This run uses the IHP SG13G2 PDK with a modified .lib file. The gates' delay, capacitance and power values were changed, so the results differ from those of the original IHP SG13G2. The other PDK files (.lef, .gds, wire RC) are unchanged.

--- config.mk ---
export PLATFORM = ihp-sg13g2
export DESIGN_NAME = effect_param_ctrl
export DESIGN_NICKNAME = d
export VERILOG_FILES = /design/src/rtl/effect_param_ctrl.sv
export SDC_FILE = /design/constraint.sdc
export NUM_CORES = 1
export LEC_CHECK = 0
export BUFFER_PORTS_ARGS = -buffer_cell sg13g2_buf_2
export CORE_AREA = 18 18 148 151
export DETAILED_ROUTE_END_ITERATION = 16
export DIE_AREA = 0 0 166 169
export GPL_TIMING_DRIVEN = 1
export LIB_FILES = /design/modified/sg13g2_stdcell_typ_1p20V_25C.lib
export SYNTH_ARGS = -nofsm -noshare
export SYNTH_HDL_FRONTEND = slang
export SYNTH_SLANG_ARGS = --single-unit
export TNS_END_PERCENT = 50
--- constraint.sdc ---
create_clock -name clk -period 1.07 [get_ports clk]
set_input_delay 0.214 -clock clk [delete_from_list [all_inputs] [get_ports clk]]
set_output_delay 0.214 -clock clk [all_outputs]
set_load 0.05 [all_outputs]
--- src/rtl/effect_param_ctrl.sv ---
`default_nettype none
// +----------------------------------------------------------------------+
// | Module   : effect_param_ctrl                                         |
// | Purpose  : Host-side parameter staging for a bitcrush + delay effect |
// |            chain. Host writes land in shadow registers; a commit     |
// |            applies them to the live outputs on an audio sample       |
// |            boundary, optionally ramping the feedback/wet amounts.    |
// | Config   : define EFFECT_PARAM_CTRL_RAMP_EN to enable amount ramping |
// |            and click-free delay enable/disable sequencing.           |
// | Ports    : clk, rst (sync, active-high)                              |
// |            wr_valid/wr_ready/wr_addr/wr_data - host write channel    |
// |            commit          - apply staged values                     |
// |            sample_valid    - audio sample strobe (timebase)          |
// |            busy            - commit in progress                      |
// |            enable_bitcrush, enable_delay, bit_depth,                 |
// |            delay_num_samples, delay_feedback_amount,                 |
// |            delay_effect_amount - live effect parameters              |
// | Revision : 1.0 - initial release                                     |
// +----------------------------------------------------------------------+
module effect_param_ctrl #(
   parameter int RAMP_STEP     = 4,
   parameter int BIT_DEPTH_RST = 24
) (
   input  logic        clk,
   input  logic        rst,
   input  logic        wr_valid,
   output logic        wr_ready,
   input  logic [2:0]  wr_addr,
   input  logic [15:0] wr_data,
   input  logic        commit,
   input  logic        sample_valid,
   output logic        busy,
   output logic        enable_bitcrush,
   output logic        enable_delay,
   output logic [4:0]  bit_depth,
   output logic [15:0] delay_num_samples,
   output logic [7:0]  delay_feedback_amount,
   output logic [7:0]  delay_effect_amount
);

   typedef enum logic [1:0] {
      IDLE    = 2'd0,
      PENDING = 2'd1,
      RAMP    = 2'd2
   } state_t;

   localparam logic [7:0]  STEP      = 8'(RAMP_STEP);
   localparam logic [4:0]  DEPTH_RST = 5'(BIT_DEPTH_RST);
   localparam logic [15:0] NUM_RST   = 16'd4800;

   // One ramp step toward tgt, clamped so it never overshoots or wraps.
   function automatic logic [7:0] ramp_toward(input logic [7:0] cur, input logic [7:0] tgt);
      logic [7:0] diff;
      if (cur < tgt) begin
         diff        = tgt - cur;
         ramp_toward = (diff > STEP) ? cur + STEP : tgt;
      end else begin
         diff        = cur - tgt;
         ramp_toward = (diff > STEP) ? cur - STEP : tgt;
      end
   endfunction

   state_t      state_q, state_d;
   logic        first_q, first_d;        // set during the PENDING entry cycle
   logic        en_bc_q, en_bc_d;
   logic        en_dl_q, en_dl_d;
   logic [4:0]  depth_q, depth_d;
   logic [15:0] num_q, num_d;
   logic [7:0]  fb_q, fb_d;
   logic [7:0]  fx_q, fx_d;
   logic        sh_en_bc_q, sh_en_bc_d;
   logic        sh_en_dl_q, sh_en_dl_d;
   logic [4:0]  sh_depth_q, sh_depth_d;
   logic [15:0] sh_num_q, sh_num_d;
   logic [7:0]  sh_fb_q, sh_fb_d;
   logic [7:0]  sh_fx_q, sh_fx_d;
   logic [7:0]  fb_tgt_q, fb_tgt_d;
   logic [7:0]  fx_tgt_q, fx_tgt_d;
   logic        dis_pend_q, dis_pend_d;  // delay disable waiting for wet amount to reach 0

   always_comb begin
      state_d    = state_q;
      first_d    = first_q;
      en_bc_d    = en_bc_q;
      en_dl_d    = en_dl_q;
      depth_d    = depth_q;
      num_d      = num_q;
      fb_d       = fb_q;
      fx_d       = fx_q;
      sh_en_bc_d = sh_en_bc_q;
      sh_en_dl_d = sh_en_dl_q;
      sh_depth_d = sh_depth_q;
      sh_num_d   = sh_num_q;
      sh_fb_d    = sh_fb_q;
      sh_fx_d    = sh_fx_q;
      fb_tgt_d   = fb_tgt_q;
      fx_tgt_d   = fx_tgt_q;
      dis_pend_d = dis_pend_q;

      // Host writes only touch shadows and are only accepted in IDLE.
      if (wr_valid && (state_q == IDLE)) begin
         case (wr_addr)
            3'd0: begin
               sh_en_bc_d = wr_data[0];
               sh_en_dl_d = wr_data[1];
            end
            3'd1: sh_depth_d = (wr_data[4:0] == 5'd0) ? 5'd1 : wr_data[4:0];
            3'd2: sh_num_d   = wr_data;
            3'd3: sh_fb_d    = wr_data[7:0];
            3'd4: sh_fx_d    = wr_data[7:0];
            default: ;
         endcase
      end

      case (state_q)
         IDLE: begin
            if (commit) begin
               state_d = PENDING;
               first_d = 1'b1;
            end
         end
         PENDING: begin
            first_d = 1'b0;
            if (sample_valid && !first_q) begin
               en_bc_d = sh_en_bc_q;
               depth_d = sh_depth_q;
               num_d   = sh_num_q;
`ifdef EFFECT_PARAM_CTRL_RAMP_EN
               fb_tgt_d = sh_fb_q;
               fx_tgt_d = sh_fx_q;
               if (sh_en_dl_q && !en_dl_q) begin
                  // Turning the delay on: start the wet path silent.
                  en_dl_d = 1'b1;
                  fx_d    = 8'd0;
               end else if (!sh_en_dl_q && en_dl_q) begin
                  // Turning the delay off: fade wet to 0 before dropping enable.
                  fx_tgt_d   = 8'd0;
                  dis_pend_d = 1'b1;
               end
               state_d = RAMP;
`else
               en_dl_d = sh_en_dl_q;
               fb_d    = sh_fb_q;
               fx_d    = sh_fx_q;
               state_d = IDLE;
`endif
            end
         end
         RAMP: begin
            if (sample_valid) begin
               fb_d = ramp_toward(fb_q, fb_tgt_q);
               fx_d = ramp_toward(fx_q, fx_tgt_q);
            end
            if (dis_pend_q && (fx_q == 8'd0)) begin
               en_dl_d    = 1'b0;
               dis_pend_d = 1'b0;
            end
            if ((fb_q == fb_tgt_q) && (fx_q == fx_tgt_q) && !dis_pend_q) begin
               state_d = IDLE;
            end
         end
         default: state_d = IDLE;
      endcase
   end

   always_ff @(posedge clk) begin
      if (rst) begin
         state_q    <= IDLE;
         first_q    <= 1'b0;
         en_bc_q    <= 1'b0;
         en_dl_q    <= 1'b0;
         depth_q    <= DEPTH_RST;
         num_q      <= NUM_RST;
         fb_q       <= 8'd0;
         fx_q       <= 8'd0;
         sh_en_bc_q <= 1'b0;
         sh_en_dl_q <= 1'b0;
         sh_depth_q <= DEPTH_RST;
         sh_num_q   <= NUM_RST;
         sh_fb_q    <= 8'd0;
         sh_fx_q    <= 8'd0;
         fb_tgt_q   <= 8'd0;
         fx_tgt_q   <= 8'd0;
         dis_pend_q <= 1'b0;
      end else begin
         state_q    <= state_d;
         first_q    <= first_d;
         en_bc_q    <= en_bc_d;
         en_dl_q    <= en_dl_d;
         depth_q    <= depth_d;
         num_q      <= num_d;
         fb_q       <= fb_d;
         fx_q       <= fx_d;
         sh_en_bc_q <= sh_en_bc_d;
         sh_en_dl_q <= sh_en_dl_d;
         sh_depth_q <= sh_depth_d;
         sh_num_q   <= sh_num_d;
         sh_fb_q    <= sh_fb_d;
         sh_fx_q    <= sh_fx_d;
         fb_tgt_q   <= fb_tgt_d;
         fx_tgt_q   <= fx_tgt_d;
         dis_pend_q <= dis_pend_d;
      end
   end

   assign wr_ready              = (state_q == IDLE);
   assign busy                  = (state_q != IDLE);
   assign enable_bitcrush       = en_bc_q;
   assign enable_delay          = en_dl_q;
   assign bit_depth             = depth_q;
   assign delay_num_samples     = num_q;
   assign delay_feedback_amount = fb_q;
   assign delay_effect_amount   = fx_q;

endmodule
`default_nettype wire

--- ihp-sg13g2_excerpts/config.mk ---
# From ihp-sg13g2/config.mk (excerpt)
# The design's config.mk overrides what is set with ?=.
export DONT_USE_CELLS += \
sg13g2_lgcp_1 \
sg13g2_sighold \
sg13g2_slgcp_1 \
sg13g2_dfrbp_2
export CORE_MARGIN ?= 17.5
export PLACE_DENSITY ?= 0.65
export MIN_ROUTING_LAYER    ?= Metal2
export MAX_ROUTING_LAYER    ?= Metal5
--- ihp-sg13g2_excerpts/tech.lef ---
# From ihp-sg13g2/lef/sg13g2_tech.lef (excerpt)
LAYER Metal2
  TYPE ROUTING ;
  DIRECTION VERTICAL ;
  PITCH 0.48 ;
  WIDTH 0.20 ;
END Metal2
LAYER Metal3
  TYPE ROUTING ;
  DIRECTION HORIZONTAL ;
  PITCH 0.42 ;
  WIDTH 0.20 ;
END Metal3
LAYER Metal4
  TYPE ROUTING ;
  DIRECTION VERTICAL ;
  PITCH 0.48 ;
  WIDTH 0.20 ;
END Metal4
LAYER Metal5
  TYPE ROUTING ;
  DIRECTION HORIZONTAL ;
  PITCH 0.42 ;
  WIDTH 0.20 ;
END Metal5
# From ihp-sg13g2/lef/sg13g2_stdcell.lef (excerpt)
SITE CoreSite
  CLASS CORE ;
  SIZE 0.48 BY 3.78 ;
END CoreSite
--- ihp-sg13g2_excerpts/setRC.tcl ---
# From ihp-sg13g2/setRC.tcl (excerpt)
# Resistance in kohm and capacitance in pF, per um of wire. Final timing uses extracted values instead.
set_layer_rc -layer Metal2 -resistance 2.53519E-03 -capacitance 1.69121E-04
set_layer_rc -layer Metal3 -resistance 1.54329E-03 -capacitance 1.82832E-04
set_layer_rc -layer Metal4 -resistance 6.31424E-04 -capacitance 1.66454E-04
set_layer_rc -layer Metal5 -resistance 6.84051E-04 -capacitance 8.57431E-05
set_wire_rc -signal -resistance 2.07259E-03 -capacitance 1.73072E-04
set_wire_rc -clock -resistance 2.48603E-03 -capacitance 1.44812E-04
--- ihp-sg13g2_excerpts/modified/cells.lib ---
/* modified .lib: these are not the original PDK's values */
/* An excerpt, not the whole library; the values are the modified ones that the flow read. Cells:
   for some kinds of gate, the type with the most instances after synthesis (run 1). Some cells of
   the worst setup path after layout (run 1) are included. Some of that path's arcs have their delay
   table, with only the index points near the path's slews and loads. Further tables are examples,
   with their first few index points only. Everything else is left out. */
/* /design/modified/sg13g2_stdcell_typ_1p20V_25C.lib (modified) */
library (sg13g2_stdcell_typ_1p20V_25C) {
  delay_model : table_lookup;
  capacitive_load_unit (1,pf);
  leakage_power_unit : "1pW";
  time_unit : "1ns";
  voltage_unit : "1V";
  nom_voltage : 1.2;
  power_lut_template (POWER_7x7ds1) {
    variable_1 : input_transition_time;
    variable_2 : total_output_net_capacitance;
  }
  lu_table_template (TIMING_DELAY_7x7ds1) {
    variable_1 : input_net_transition;
    variable_2 : total_output_net_capacitance;
  }
  power_lut_template (passive_POWER_7x1ds1) {
    variable_1 : input_transition_time;
  }
  cell (sg13g2_a21oi_1) {
    area : 9.072;
    cell_leakage_power : 152.254;
    pin (Y) {
      direction : "output";
      function : "!((A1*A2)+B1)";
      internal_power () {
        related_pin : "B1";
        rise_power (POWER_7x7ds1) {
          index_1 ("0.0186, 0.0966");
          index_2 ("0.001, 0.0234, 0.039");
          values ( \
            "0.00174178, 0.0020893, 0.00205724", \
            "0.00169561, 0.00189601, 0.00193331" \
          );
        }
      }
    }
    pin (A1) {
      direction : "input";
      capacitance : 0.00373726;
    }
    pin (A2) {
      direction : "input";
      capacitance : 0.00378137;
    }
    pin (B1) {
      direction : "input";
      capacitance : 0.00356908;
    }
  }
  cell (sg13g2_a21oi_2) {
    area : 14.5152;
    pin (Y) {
      direction : "output";
      function : "!((A1*A2)+B1)";
      timing () {
        related_pin : "A1";
        timing_sense : negative_unate;
        timing_type : combinational;
        cell_rise (TIMING_DELAY_7x7ds1) {
          index_1 ("0.0186, 0.0966, 0.174");
          index_2 ("0.001, 0.0468");
          values ( \
            "0.0311631, 0.13032", \
            "0.0491275, 0.153952", \
            "0.0585749, 0.173755" \
          );
        }
      }
    }
    pin (A1) {
      direction : "input";
      capacitance : 0.00720817;
    }
    pin (A2) {
      direction : "input";
      capacitance : 0.00753955;
    }
    pin (B1) {
      direction : "input";
      capacitance : 0.00699374;
    }
  }
  cell (sg13g2_and3_1) {
    area : 12.7008;
    cell_leakage_power : 155.462;
    pin (X) {
      direction : "output";
      function : "(A*B*C)";
      timing () {
        related_pin : "A";
        timing_sense : positive_unate;
        timing_type : combinational;
        cell_rise (TIMING_DELAY_7x7ds1) {
          index_1 ("0.0186, 0.0966");
          index_2 ("0.001, 0.0234");
          values ( \
            "0.0710213, 0.130751", \
            "0.096143, 0.156276" \
          );
        }
      }
    }
    pin (A) {
      direction : "input";
      capacitance : 0.00248501;
    }
    pin (B) {
      direction : "input";
      capacitance : 0.00246412;
    }
    pin (C) {
      direction : "input";
      capacitance : 0.00247203;
    }
  }
  cell (sg13g2_buf_1) {
    area : 7.2576;
    cell_leakage_power : 102.595;
    pin (X) {
      direction : "output";
      function : "A";
    }
    pin (A) {
      direction : "input";
      capacitance : 0.00296504;
    }
  }
  cell (sg13g2_buf_8) {
    area : 23.5872;
    pin (X) {
      direction : "output";
      function : "A";
      timing () {
        related_pin : "A";
        timing_sense : positive_unate;
        timing_type : combinational;
        cell_rise (TIMING_DELAY_7x7ds1) {
          index_1 ("0.0966, 0.174, 0.3294");
          index_2 ("0.001, 0.1872, 0.312");
          values ( \
            "0.117098, 0.209619, 0.264266", \
            "0.147845, 0.24282, 0.29735", \
            "0.192305, 0.292859, 0.346948" \
          );
        }
      }
    }
    pin (A) {
      direction : "input";
      capacitance : 0.0112212;
    }
  }
  cell (sg13g2_dfrbpq_1) {
    area : 48.9888;
    cell_leakage_power : 765.774;
    pin (Q) {
      direction : "output";
      function : "IQ";
    }
    pin (CLK) {
      direction : "input";
      capacitance : 0.00401604;
      internal_power () {
        rise_power (passive_POWER_7x1ds1) {
          index_1 ("0.0186, 0.0966, 0.174");
          values ( \
            "0.00751182, 0.00724914, 0.00726709" \
          );
        }
      }
    }
    pin (D) {
      direction : "input";
      capacitance : 0.00205845;
    }
    pin (RESET_B) {
      direction : "input";
      capacitance : 0.00737566;
    }
    ff (IQ,IQN) {
      clear : "RESET_B'";
      clocked_on : "CLK";
      next_state : "D";
    }
  }
  cell (sg13g2_dfrbpq_2) {
    area : 50.8032;
    pin (Q) {
      direction : "output";
      function : "IQ";
      timing () {
        related_pin : "CLK";
        timing_sense : non_unate;
        timing_type : rising_edge;
        cell_rise (TIMING_DELAY_7x7ds1) {
          index_1 ("0.0186, 0.0966");
          index_2 ("0.001, 0.0468, 0.078");
          values ( \
            "0.137333, 0.196181, 0.231899", \
            "0.168123, 0.226964, 0.262655" \
          );
        }
      }
    }
    pin (CLK) {
      direction : "input";
      capacitance : 0.00402964;
    }
    pin (D) {
      direction : "input";
      capacitance : 0.00206376;
    }
    pin (RESET_B) {
      direction : "input";
      capacitance : 0.00743954;
    }
    ff (IQ,IQN) {
      clear : "RESET_B'";
      clocked_on : "CLK";
      next_state : "D";
    }
  }
  cell (sg13g2_inv_16) {
    area : 34.4736;
    pin (Y) {
      direction : "output";
      function : "!(A)";
      timing () {
        related_pin : "A";
        timing_sense : negative_unate;
        timing_type : combinational;
        cell_fall (TIMING_DELAY_7x7ds1) {
          index_1 ("0.0966, 0.174");
          index_2 ("0.001, 0.3744");
          values ( \
            "0.0460652, 0.161159", \
            "0.0567754, 0.206449" \
          );
        }
      }
    }
    pin (A) {
      direction : "input";
      capacitance : 0.0426698;
    }
  }
  cell (sg13g2_inv_8) {
    area : 18.144;
    cell_leakage_power : 589.45;
    pin (Y) {
      direction : "output";
      function : "!(A)";
    }
    pin (A) {
      direction : "input";
      capacitance : 0.0220017;
    }
  }
  cell (sg13g2_mux2_1) {
    area : 18.144;
    cell_leakage_power : 295.607;
    pin (X) {
      direction : "output";
      function : "(!S*A0)+(S*A1)";
      timing () {
        related_pin : "A0";
        timing_sense : positive_unate;
        timing_type : combinational;
        cell_rise (TIMING_DELAY_7x7ds1) {
          index_1 ("0.0186, 0.0966");
          index_2 ("0.001, 0.0234");
          values ( \
            "0.0676534, 0.128128", \
            "0.0980647, 0.158824" \
          );
        }
      }
    }
    pin (A0) {
      direction : "input";
      capacitance : 0.00294738;
    }
    pin (A1) {
      direction : "input";
      capacitance : 0.00305769;
    }
    pin (S) {
      direction : "input";
      capacitance : 0.00535333;
    }
  }
  cell (sg13g2_nand2_1) {
    area : 7.2576;
    cell_leakage_power : 125.118;
    pin (Y) {
      direction : "output";
      function : "!(A*B)";
      internal_power () {
        related_pin : "B";
        rise_power (POWER_7x7ds1) {
          index_1 ("0.0186, 0.0966, 0.174");
          index_2 ("0.001, 0.0234");
          values ( \
            "0.00118925, 0.0012792", \
            "0.00109625, 0.00119621", \
            "0.00116717, 0.00115861" \
          );
        }
      }
    }
    pin (A) {
      direction : "input";
      capacitance : 0.00363627;
    }
    pin (B) {
      direction : "input";
      capacitance : 0.00375243;
    }
  }
  cell (sg13g2_nand2_2) {
    area : 10.8864;
    pin (Y) {
      direction : "output";
      function : "!(A*B)";
      timing () {
        related_pin : "A";
        timing_sense : negative_unate;
        timing_type : combinational;
        cell_fall (TIMING_DELAY_7x7ds1) {
          index_1 ("0.0186, 0.0966, 0.174");
          index_2 ("0.001, 0.0468");
          values ( \
            "0.0224848, 0.104074", \
            "0.039418, 0.137607", \
            "0.0489721, 0.166733" \
          );
        }
      }
    }
    pin (A) {
      direction : "input";
      capacitance : 0.00704544;
    }
    pin (B) {
      direction : "input";
      capacitance : 0.00719854;
    }
  }
  cell (sg13g2_nor3_1) {
    area : 9.072;
    cell_leakage_power : 162.594;
    pin (Y) {
      direction : "output";
      function : "!(A+B+C)";
    }
    pin (A) {
      direction : "input";
      capacitance : 0.00445625;
    }
    pin (B) {
      direction : "input";
      capacitance : 0.00447294;
    }
    pin (C) {
      direction : "input";
      capacitance : 0.00429016;
    }
  }
  cell (sg13g2_nor3_2) {
    area : 16.3296;
    pin (Y) {
      direction : "output";
      function : "!(A+B+C)";
      timing () {
        related_pin : "A";
        timing_sense : negative_unate;
        timing_type : combinational;
        cell_rise (TIMING_DELAY_7x7ds1) {
          index_1 ("0.0186, 0.0966");
          index_2 ("0.001, 0.0468, 0.078");
          values ( \
            "0.0802935, 0.31569, 0.473603", \
            "0.109124, 0.347152, 0.505637" \
          );
        }
      }
    }
    pin (A) {
      direction : "input";
      capacitance : 0.00852434;
    }
    pin (B) {
      direction : "input";
      capacitance : 0.00851266;
    }
    pin (C) {
      direction : "input";
      capacitance : 0.00824634;
    }
  }
  cell (sg13g2_o21ai_1) {
    area : 9.072;
    cell_leakage_power : 202.624;
    pin (Y) {
      direction : "output";
      function : "!((A1+A2)*B1)";
      timing () {
        related_pin : "A1";
        timing_sense : negative_unate;
        timing_type : combinational;
        cell_rise (TIMING_DELAY_7x7ds1) {
          index_1 ("0.0186, 0.0966, 0.174");
          index_2 ("0.001, 0.0234, 0.039");
          values ( \
            "0.0828835, 0.277297, 0.41042", \
            "0.118232, 0.31748, 0.450953", \
            "0.141216, 0.351869, 0.485831" \
          );
        }
      }
    }
    pin (A1) {
      direction : "input";
      capacitance : 0.00354013;
    }
    pin (A2) {
      direction : "input";
      capacitance : 0.00350763;
    }
    pin (B1) {
      direction : "input";
      capacitance : 0.00337011;
    }
  }
  cell (sg13g2_or2_1) {
    area : 9.072;
    cell_leakage_power : 99.9586;
    pin (X) {
      direction : "output";
      function : "(A+B)";
      timing () {
        related_pin : "A";
        timing_sense : positive_unate;
        timing_type : combinational;
        cell_rise (TIMING_DELAY_7x7ds1) {
          index_1 ("0.0186, 0.0966, 0.174");
          index_2 ("0.001, 0.0234");
          values ( \
            "0.0682037, 0.148033", \
            "0.113172, 0.193634", \
            "0.142171, 0.223685" \
          );
        }
      }
    }
    pin (A) {
      direction : "input";
      capacitance : 0.00288844;
    }
    pin (B) {
      direction : "input";
      capacitance : 0.00268763;
    }
  }
  cell (sg13g2_tiehi) {
    area : 7.2576;
    cell_leakage_power : 52.2595;
    pin (L_HI) {
      direction : "output";
      function : "1";
    }
  }
}
The following results are with the modified .lib, not the original.
**The excerpt's cells in the synthesized netlist (run 1)**

Instances and area:

| cell type | count | total area (um2) |
|---|---|---|
| nand2_1 | 97 | 704.0 |
| dfrbpq_1 | 80 | 3,919.1 |
| a21oi_1 | 39 | 353.8 |
| a21oi_2 | 29 | 420.9 |
| nand2_2 | 29 | 315.7 |
| nor3_1 | 12 | 108.9 |
| buf_1 | 11 | 79.8 |
| or2_1 | 7 | 63.5 |
| mux2_1 | 6 | 108.9 |
| buf_8 | 4 | 94.3 |
| nor3_2 | 3 | 49.0 |
| inv_8 | 1 | 18.1 |
| and3_1 | 1 | 12.7 |
| o21ai_1 | 1 | 9.1 |
| tiehi | 1 | 7.3 |
| types not in the excerpt (11) | 34 | 344.7 |
| total | 355 | 6,609.9 |

**Slew, load and delay along the final worst setup path (run 1)**

Extracted parasitics: loads include the wires, and delays are computed at the effective capacitance, not at the whole load.

- Kind: flip-flop to flip-flop
- Launch clock arrival: 0.4929 ns

Arcs:

| cell type | pins | edge in and out | wire delay to the input (ns) | slew at the input (ns) | fanout | load (pF) | cell delay (ns) | arrival at the output (ns) |
|---|---|---|---|---|---|---|---|---|
| dfrbpq_2 | CLK to Q | rise to rise | 0.0000 | 0.0511 | 3 | 0.0635 | 0.2279 | 0.7208 |
| inv_16 | A to Y | rise to fall | 0.0003 | 0.1109 | 2 | 0.0368 | 0.0596 | 0.7807 |
| buf_8 | A to X | fall to fall | 0.0002 | 0.0386 | 1 | 0.0128 | 0.0959 | 0.8768 |
| nor3_2 | A to Y | fall to rise | 0.0002 | 0.0263 | 2 | 0.0265 | 0.2144 | 1.0914 |
| buf_8 | A to X | rise to rise | 0.0002 | 0.2250 | 7 | 0.0977 | 0.2116 | 1.3032 |
| buf_16 | A to X | rise to rise | 0.0025 | 0.0825 | 8 | 0.0678 | 0.1248 | 1.4305 |
| nand2_2 | A to Y | rise to fall | 0.0016 | 0.0405 | 1 | 0.0094 | 0.0429 | 1.4750 |
| a21oi_2 | A1 to Y | fall to rise | 0.0001 | 0.0342 | 1 | 0.0040 | 0.0413 | 1.5164 |

- Arrival: 1.5165 ns
- Required time: 1.4690 ns
- Path slack: -0.0475 ns

The following results are with the modified .lib, not the original.
==> impl_metrics.py, run 1 <==
metrics = {
    "outcome": {
        "status": "complete, but fails checks",
        "failed_checks": "max-fanout violations, negative setup slack",
    },
    "die": {
        "start_util": 0.397,
        "die_w_um": 166,
        "io_pins": 65,
        "die_area_sq_um": 28100,
        "taps": 0,
        "core_region_area_sq_um": 16700,
        "row_count": 34,
        "die_y_um": 169,
    },
    "power_and_ir_drop": {
        "p_int_mw": 3.76,
        "swShare": 0.258,
        "share_comb_of_total_power": 0.082,
        "clkPwrFrac": 0.375,
        "share_seq_of_total_power": 0.543,
        "power.density_nw_per_um2": 515,
        "p_leak_nw": 503,
        "irDropWorstVdd_uv": 8400,
        "switching_power_mw": 1.31,
    },
    "worst_setup_path": {
        "end_kind": "flop",
        "rr_endpoint": "delay_effect_amount[1]",
        "startpoint_type": "flop",
        "cp_max_fo": 8,
        "crit_family": "buffers and inverters",
        "crit_top_cell": "buf_8",
        "worst_r2r_path_depth": 7,
        "crit-reg2reg-launch": "state_q[0]",
        "crit_chain": "inv_16 > buf_8 > nor3_2 > buf_8 > buf_16 > nand2_2 > a21oi_2",
        "slowest_delay_ns": 0.23,
        "critPathBufInv": 4,
        "crit_slowest_cell": "dfrbpq_2",
        "path_class": "reg2reg",
        "cp_data_required_time_ns": 1.47,
        "arrival_ns": 1.52,
        "r2r_setup_slack_ns": -0.05,
    },
    "timing": {
        "max_slew_margin": 0.880,
        "hold_violations": 0,
        "drv_fanout": 1,
        "post-route-min-period_ns": 1.12,
        "setup_tns_ns": -1.05,
        "tightest_slew_ns": 0.302,
        "final_max_slew_viol_count": 0,
        "rsz0062_at_grt": "true",
        "fmax_mhz": 895,
        "finalSetupViolations": 40,
        "fin_skew_ns": 0.00288,
        "fin_crit_sh": 1.04,
        "setup_ws_ns": -0.0475,
        "fin_hold_ws_ns": 0.0336,
    },
    "routing": {
        "route.detailed.drc": 0,
        "first_pass_iters": 4,
        "wl_per_cell_um": 22.4,
        "vias": 2850,
        "antenna_left": 0,
        "routed_wl_um": 13000,
        "drtIter0Drc": 101,
        "viasPerCell": 4.92,
    },
    "clocking": {
        "cts_max_path_buffers": 2,
        "clk_pin_slew_worst_paths_ns": 0.06,
        "root_buffer": "buf_4",
        "tritoncts": "done",
        "htreeDepth": 4,
        "cts.sinks": 80,
        "cts_made_buffers": 17,
        "insertion_delay_ns": 0.49,
    },
    "synth": {
        "syn_area_sq_um": 6610,
        "ys_seq_area_frac": 0.593,
        "syn_inst": 355,
        "ys_types": 26,
        "synth-seq-cells": 80,
        "syn_avg_cell_area_sq_um": 18.6,
        "yosys_warnings": 1,
    },
    "layout": {
        "fin_cells": 579,
        "final_util": 0.591,
        "final_area_sq_um": 9840,
        "nFillCells": 861,
        "antenna_cells": 0,
        "final_layout_size_suffix_gt1_frac": 0.380,
        "fin_nets": 590,
        "syn_to_final_growth_pct": 48.8,
    },
    "placement": {
        "dp_cells": 526,
        "gp_congestion": 0.511,
        "placed_area_sq_um": 8230,
        "dp_hpwl_um": 9810,
        "port_buffers": 64,
    },
    "job": {
        "maxCapViolCount": 0,
    },
    "global_routing": {
        "grt_first_pass_wirelength_um": 20300,
        "grt-ovfl-total": 0,
        "antenna_found_initial": 0,
        "grt_max_degree": 17,
        "grtUsageTotal": 0.0648,
        "grt_pass1_vias": 3078,
    },
    "min_path": {
        "hp-class": "in2reg",
        "hp-start": "rst",
        "holdPathEnd": "delay_num_samples[6]",
        "holdPathStages": 2,
    },
}
[through the flow]
stage	power (mW)	setup slack, ns
5_1_grt	5.28	-0.113
3_5_place_dp	3.12	-0.0964
2_1_floorplan	2.98	-0.0896
6_report	5.06	-0.0475
4_1_cts	5.08	-0.0417
3_3_place_gp	3.11	-0.0432
[metal layers]
metal / part of all wire / vias to the layer above / global-route usage / routed length, um
Metal1: - / 1584 / - / -
Metal2: 0.57 / 1237 / 0.172 / 7360
Metal3: 0.41 / 29 / 0.0963 / 5340
Metal4: 0.020 / 0 / 0.00115 / 261
Metal5: 0 / - / 0 / 0
[flip-flops by register name, summed over array words and instances (netlist names)]
name,count
enable_delay,1
sh_en_dl_q,1
sh_depth_q,5
state_q,1
bit_depth,5
enable_bitcrush,1
delay_feedback_amount,8
sh_fb_q,8
delay_num_samples,16
first_q,1
sh_fx_q,8
sh_en_bc_q,1
sh_num_q,16
delay_effect_amount,8
[how the worst max path moves through the flow]
stage,from,to,slack [ns],cells past startpoint
2_1_floorplan,state_q[0],bit_depth[1],-0.09,6
3_3_place_gp,wr_addr[2],sh_num_q[5],-0.04,8
3_5_place_dp,wr_addr[2],sh_num_q[2],-0.1,8
4_1_cts,state_q[0],wr_ready,-0.04,2
5_1_grt,state_q[0],delay_effect_amount[1],-0.11,7
6_report,state_q[0],delay_effect_amount[1],-0.05,7
[placed cells by master (no fill, tap or decap), types with 16 or more instances in the layout]
cell type | synthesis | final
dlygate4sd3_1 | 0 | 16
dfrbpq_1 | 80 | 48
nand2_1 | 97 | 95
a21oi_1 | 39 | 37
nand2_2 | 29 | 31
buf_8 | 4 | 73
a21oi_2 | 29 | 31
inv_1 | 1 | 16
buf_2 | 7 | 31
dfrbpq_2 | 0 | 32
buf_1 | 11 | 21
tiehi | 1 | 80
[what timing repair did]
action	in CTS	in global routing
pin swaps	1	3
hold buffers	16	0
endpoints found under the setup margin	36	118
resized for setup	45	89
endpoints found under the hold margin	33	0
setup buffers	2	3
[cell usage after synthesis]
| cell | count | share of area |
|---|---|---|
| a21oi_1 | 39 | 0.054 |
| a21oi_2 | 29 | 0.064 |
| and3_1 | 1 | 0.0019 |
| buf_1 | 11 | 0.012 |
| buf_16 | 1 | 0.0069 |
| buf_2 | 7 | 0.0096 |
| buf_4 | 1 | 0.0022 |
| buf_8 | 4 | 0.014 |
| dfrbpq_1 | 80 | 0.59 |
| inv_1 | 1 | 0.00082 |
| inv_8 | 1 | 0.0027 |
| mux2_1 | 6 | 0.016 |
| nand2_1 | 97 | 0.11 |
| nand2_2 | 29 | 0.048 |
| nand2b_1 | 7 | 0.0096 |
| nand3_1 | 1 | 0.0014 |
| nand3b_1 | 2 | 0.0038 |
| nor2_1 | 10 | 0.011 |
| nor2b_1 | 1 | 0.0014 |
| nor3_1 | 12 | 0.016 |
| nor3_2 | 3 | 0.0074 |
| nor4_1 | 2 | 0.0033 |
| o21ai_1 | 1 | 0.0014 |
| or2_1 | 7 | 0.0096 |
| or3_2 | 1 | 0.0022 |
| tiehi | 1 | 0.0011 |
[worst reg2reg max path, stage by stage, from the launching register on]
cell and delay, ns:
dfrbpq_2 0.23, inv_16 0.06, buf_8 0.10, nor3_2 0.21, buf_8 0.21, buf_16 0.13, nand2_2 0.04, a21oi_2 0.04
[cell families (layout without fill, tap and decap cells)]
family,Yosys count,after routing,share of synthesized area
simple gates,173,173,0.222
flops,80,80,0.593
compound gates,69,69,0.119
buf+inv,26,171,0.0486
mux,6,6,0.0165
other cells,1,80,0.00110
[layout make-up]
class	count	area, sq um	share of cell area
clock buffer	17	392	0.0398
clock inverter	15	81.6	0.00830
inverter	2	39.9	0.00406
multi-input combinational	248	2400	0.244
sequential	80	3980	0.404
tie	80	581	0.0590
timing repair buffer	137	2370	0.241
[power by group through the flow]
stage	combinational [mW]	sequential, mW	clock (mW)
floorplan	0.191	2.79	0
global placement	0.325	2.79	0
detailed placement	0.330	2.79	0
CTS	0.381	2.74	1.95
global route	0.454	2.75	2.08
finish	0.417	2.75	1.90
No activity file was read; power rests on OpenSTA's default activity.
==> run 2: changes to the inputs <==
Settings changed: PLACE_DENSITY from default to 0.74.
The following results are with the modified .lib, not the original.
==> run 2 against run 1 <==
The run still ends with max-fanout violations, negative setup slack unresolved. Largest cell class unchanged. Setup slack improved by 0.0058 ns. Sequential power barely moved. Clock power barely moved. Sequential share of layout area rose by 1.2 points.
==> impl_metrics.py, run 2 (synthesis gave the netlist of run 1 again) <==
metrics = {
    "routing": {
        "drtIter0Drc": 117,
        "wl_per_cell_um": 22.1,
        "metal2_length_um": 7540,
        "antenna_left": 0,
        "viasPerCell": 5.09,
        "vias": 2929,
        "first_pass_iters": 4,
        "dr_wl_metal3_um": 4970,
        "wl_metal4_um": 211,
        "routed_wl_um": 12700,
        "route.detailed.drc": 0,
    },
    "global_routing": {
        "grt_first_pass_wirelength_um": 20500,
        "grtUsageTotal": 0.0646,
        "grt-ovfl-total": 0,
        "grt_pass1_vias": 3112,
        "grt_max_degree": 17,
        "antenna_found_initial": 0,
    },
    "timing": {
        "fin_skew_ns": 0.00305,
        "rsz0062_at_grt": "true",
        "fmax_mhz": 900,
        "final_max_slew_viol_count": 0,
        "drv_fanout": 1,
        "setup_tns_ns": -0.137,
        "max_slew_margin": 0.881,
        "post-route-min-period_ns": 1.11,
        "fin_crit_sh": 1.04,
        "finalSetupViolations": 8,
        "tightest_slew_ns": 0.298,
        "hold_violations": 0,
        "fin_hold_ws_ns": 0.0904,
        "setup_ws_ns": -0.0417,
    },
    "clocking": {
        "root_buffer": "buf_4",
        "insertion_delay_ns": 0.49,
        "cts.sinks": 80,
        "cts_made_buffers": 17,
        "cts_max_path_buffers": 2,
        "htreeDepth": 4,
        "tritoncts": "done",
        "clk_pin_slew_worst_paths_ns": 0.05,
    },
    "job": {
        "maxCapViolCount": 0,
    },
    "layout": {
        "syn_to_final_growth_pct": 44.3,
        "fin_nets": 586,
        "mostFrequentLayoutCells": "97 x nand2_1, 80 x tiehi, 66 x buf_8",
        "final_util": 0.573,
        "final_layout_size_suffix_gt1_frac": 0.350,
        "antenna_cells": 0,
        "nFillCells": 853,
        "layout_commonest_cell": "nand2_1",
    },
    "power_and_ir_drop": {
        "irDropWorstVdd_uv": 8590,
        "p_leak_nw": 517,
        "power.density_nw_per_um2": 526,
    },
    "die": {
        "taps": 0,
        "core_region_area_sq_um": 16700,
        "row_count": 34,
        "die_y_um": 169,
        "die_w_um": 166,
        "die_area_sq_um": 28100,
        "start_util": 0.397,
        "io_pins": 65,
    },
    "worst_setup_path": {
        "slowest_delay_ns": 0.24,
        "arrival_ns": 0.90,
        "cp_data_required_time_ns": 0.86,
        "critPathBufInv": 2,
        "cp_max_fo": 5,
        "path_class": "reg2out",
        "r2r_setup_slack_ns": -0.02,
        "crit_slowest_cell": "dfrbpq_2",
        "end_kind": "output port",
        "crit_family": "flip-flops",
        "crit_chain": "inv_16 > buf_16",
        "startpoint_type": "flop",
    },
    "placement": {
        "dp_hpwl_um": 9630,
        "gp_congestion": 0.488,
        "port_buffers": 64,
        "dp_slack_ns": -0.173,
    },
    "outcome": {
        "failed_checks": "max-fanout violations, negative setup slack",
        "status": "complete, but fails checks",
    },
    "min_path": {
        "hp-class": "in2reg",
    },
}
run 2: changes by cell type in the layout (fill, tap and decap cells not counted), moves of 2 or more:
cell,change
buf_16,-4
buf_8,-7
nand2_1,+2
a21oi_1,+2
buf_4,+2
dfrbpq_1,+5
nand2_2,-2
buf_1,+5
a21oi_2,-2
dfrbpq_2,-5
run 2: final cells by class:
| cell class | instances | area [sq um] | area share |
|---|---|---|---|
| Sequential cell | 80 | 3970 | 0.416 |
| Multi-Input combinational cell | 248 | 2380 | 0.250 |
| Timing Repair Buffer | 133 | 2090 | 0.219 |
| Tie cell | 80 | 581 | 0.0609 |
| Clock buffer | 17 | 392 | 0.0411 |
| Clock inverter | 15 | 81.6 | 0.00856 |
| Inverter | 2 | 39.9 | 0.00418 |
run 2: worst paths after layout:
kind                start  cells past startpoint                     to
max            state_q[0]                      2               wr_ready
min                   rst                      3            sh_num_q[9]
max reg2reg    state_q[0]                      5            sh_num_q[9]
min reg2reg  sh_num_q[13]                      2  delay_num_samples[13]
run 2: what timing repair did:
item                                    CTS  global route
pin swaps                                 1             1
endpoints found under the hold margin    36             0
endpoints found under the setup margin   38            86
gates cloned                              0             0
hold buffers                             17             0
setup buffers                             2             2
resized for setup                        36            82
run 2: through the flow:
| stage | total power, mW | instance area [sq um] | std cells |
|---|---|---|---|
| global route | 5.22 | 9540 | 575 |
| detailed placement | 3.09 | 8040 | 522 |
| CTS | 5.04 | 9040 | 573 |
| floorplan | 2.98 | 7200 | 434 |
| finish | 5.01 | 9540 | 575 |
| global placement | 3.09 | 8040 | 522 |
run 2: where the power goes:
| group | internal [mW] | switching (mW) |
|---|---|---|
| sequential | 2.73 | 0.0245 |
| combinational | 0.126 | 0.244 |
| clock | 0.872 | 1.02 |
| total | 3.72 | 1.29 |
run 2: tightest hold or removal path: cells and delay by family:
family | cells | cell delay, ns
buf+inv | 1 | 0.16
simple gates | 2 | 0.16
run 2: metal layers:
| layer | global-route usage | vias to the layer above | part of all wire |
|---|---|---|---|
| Metal1 | - | 1571 | - |
| Metal2 | 0.180 | 1317 | 0.59 |
| Metal3 | 0.0902 | 41 | 0.39 |
| Metal4 | 0 | 0 | 0.017 |
| Metal5 | 0 | - | 0 |
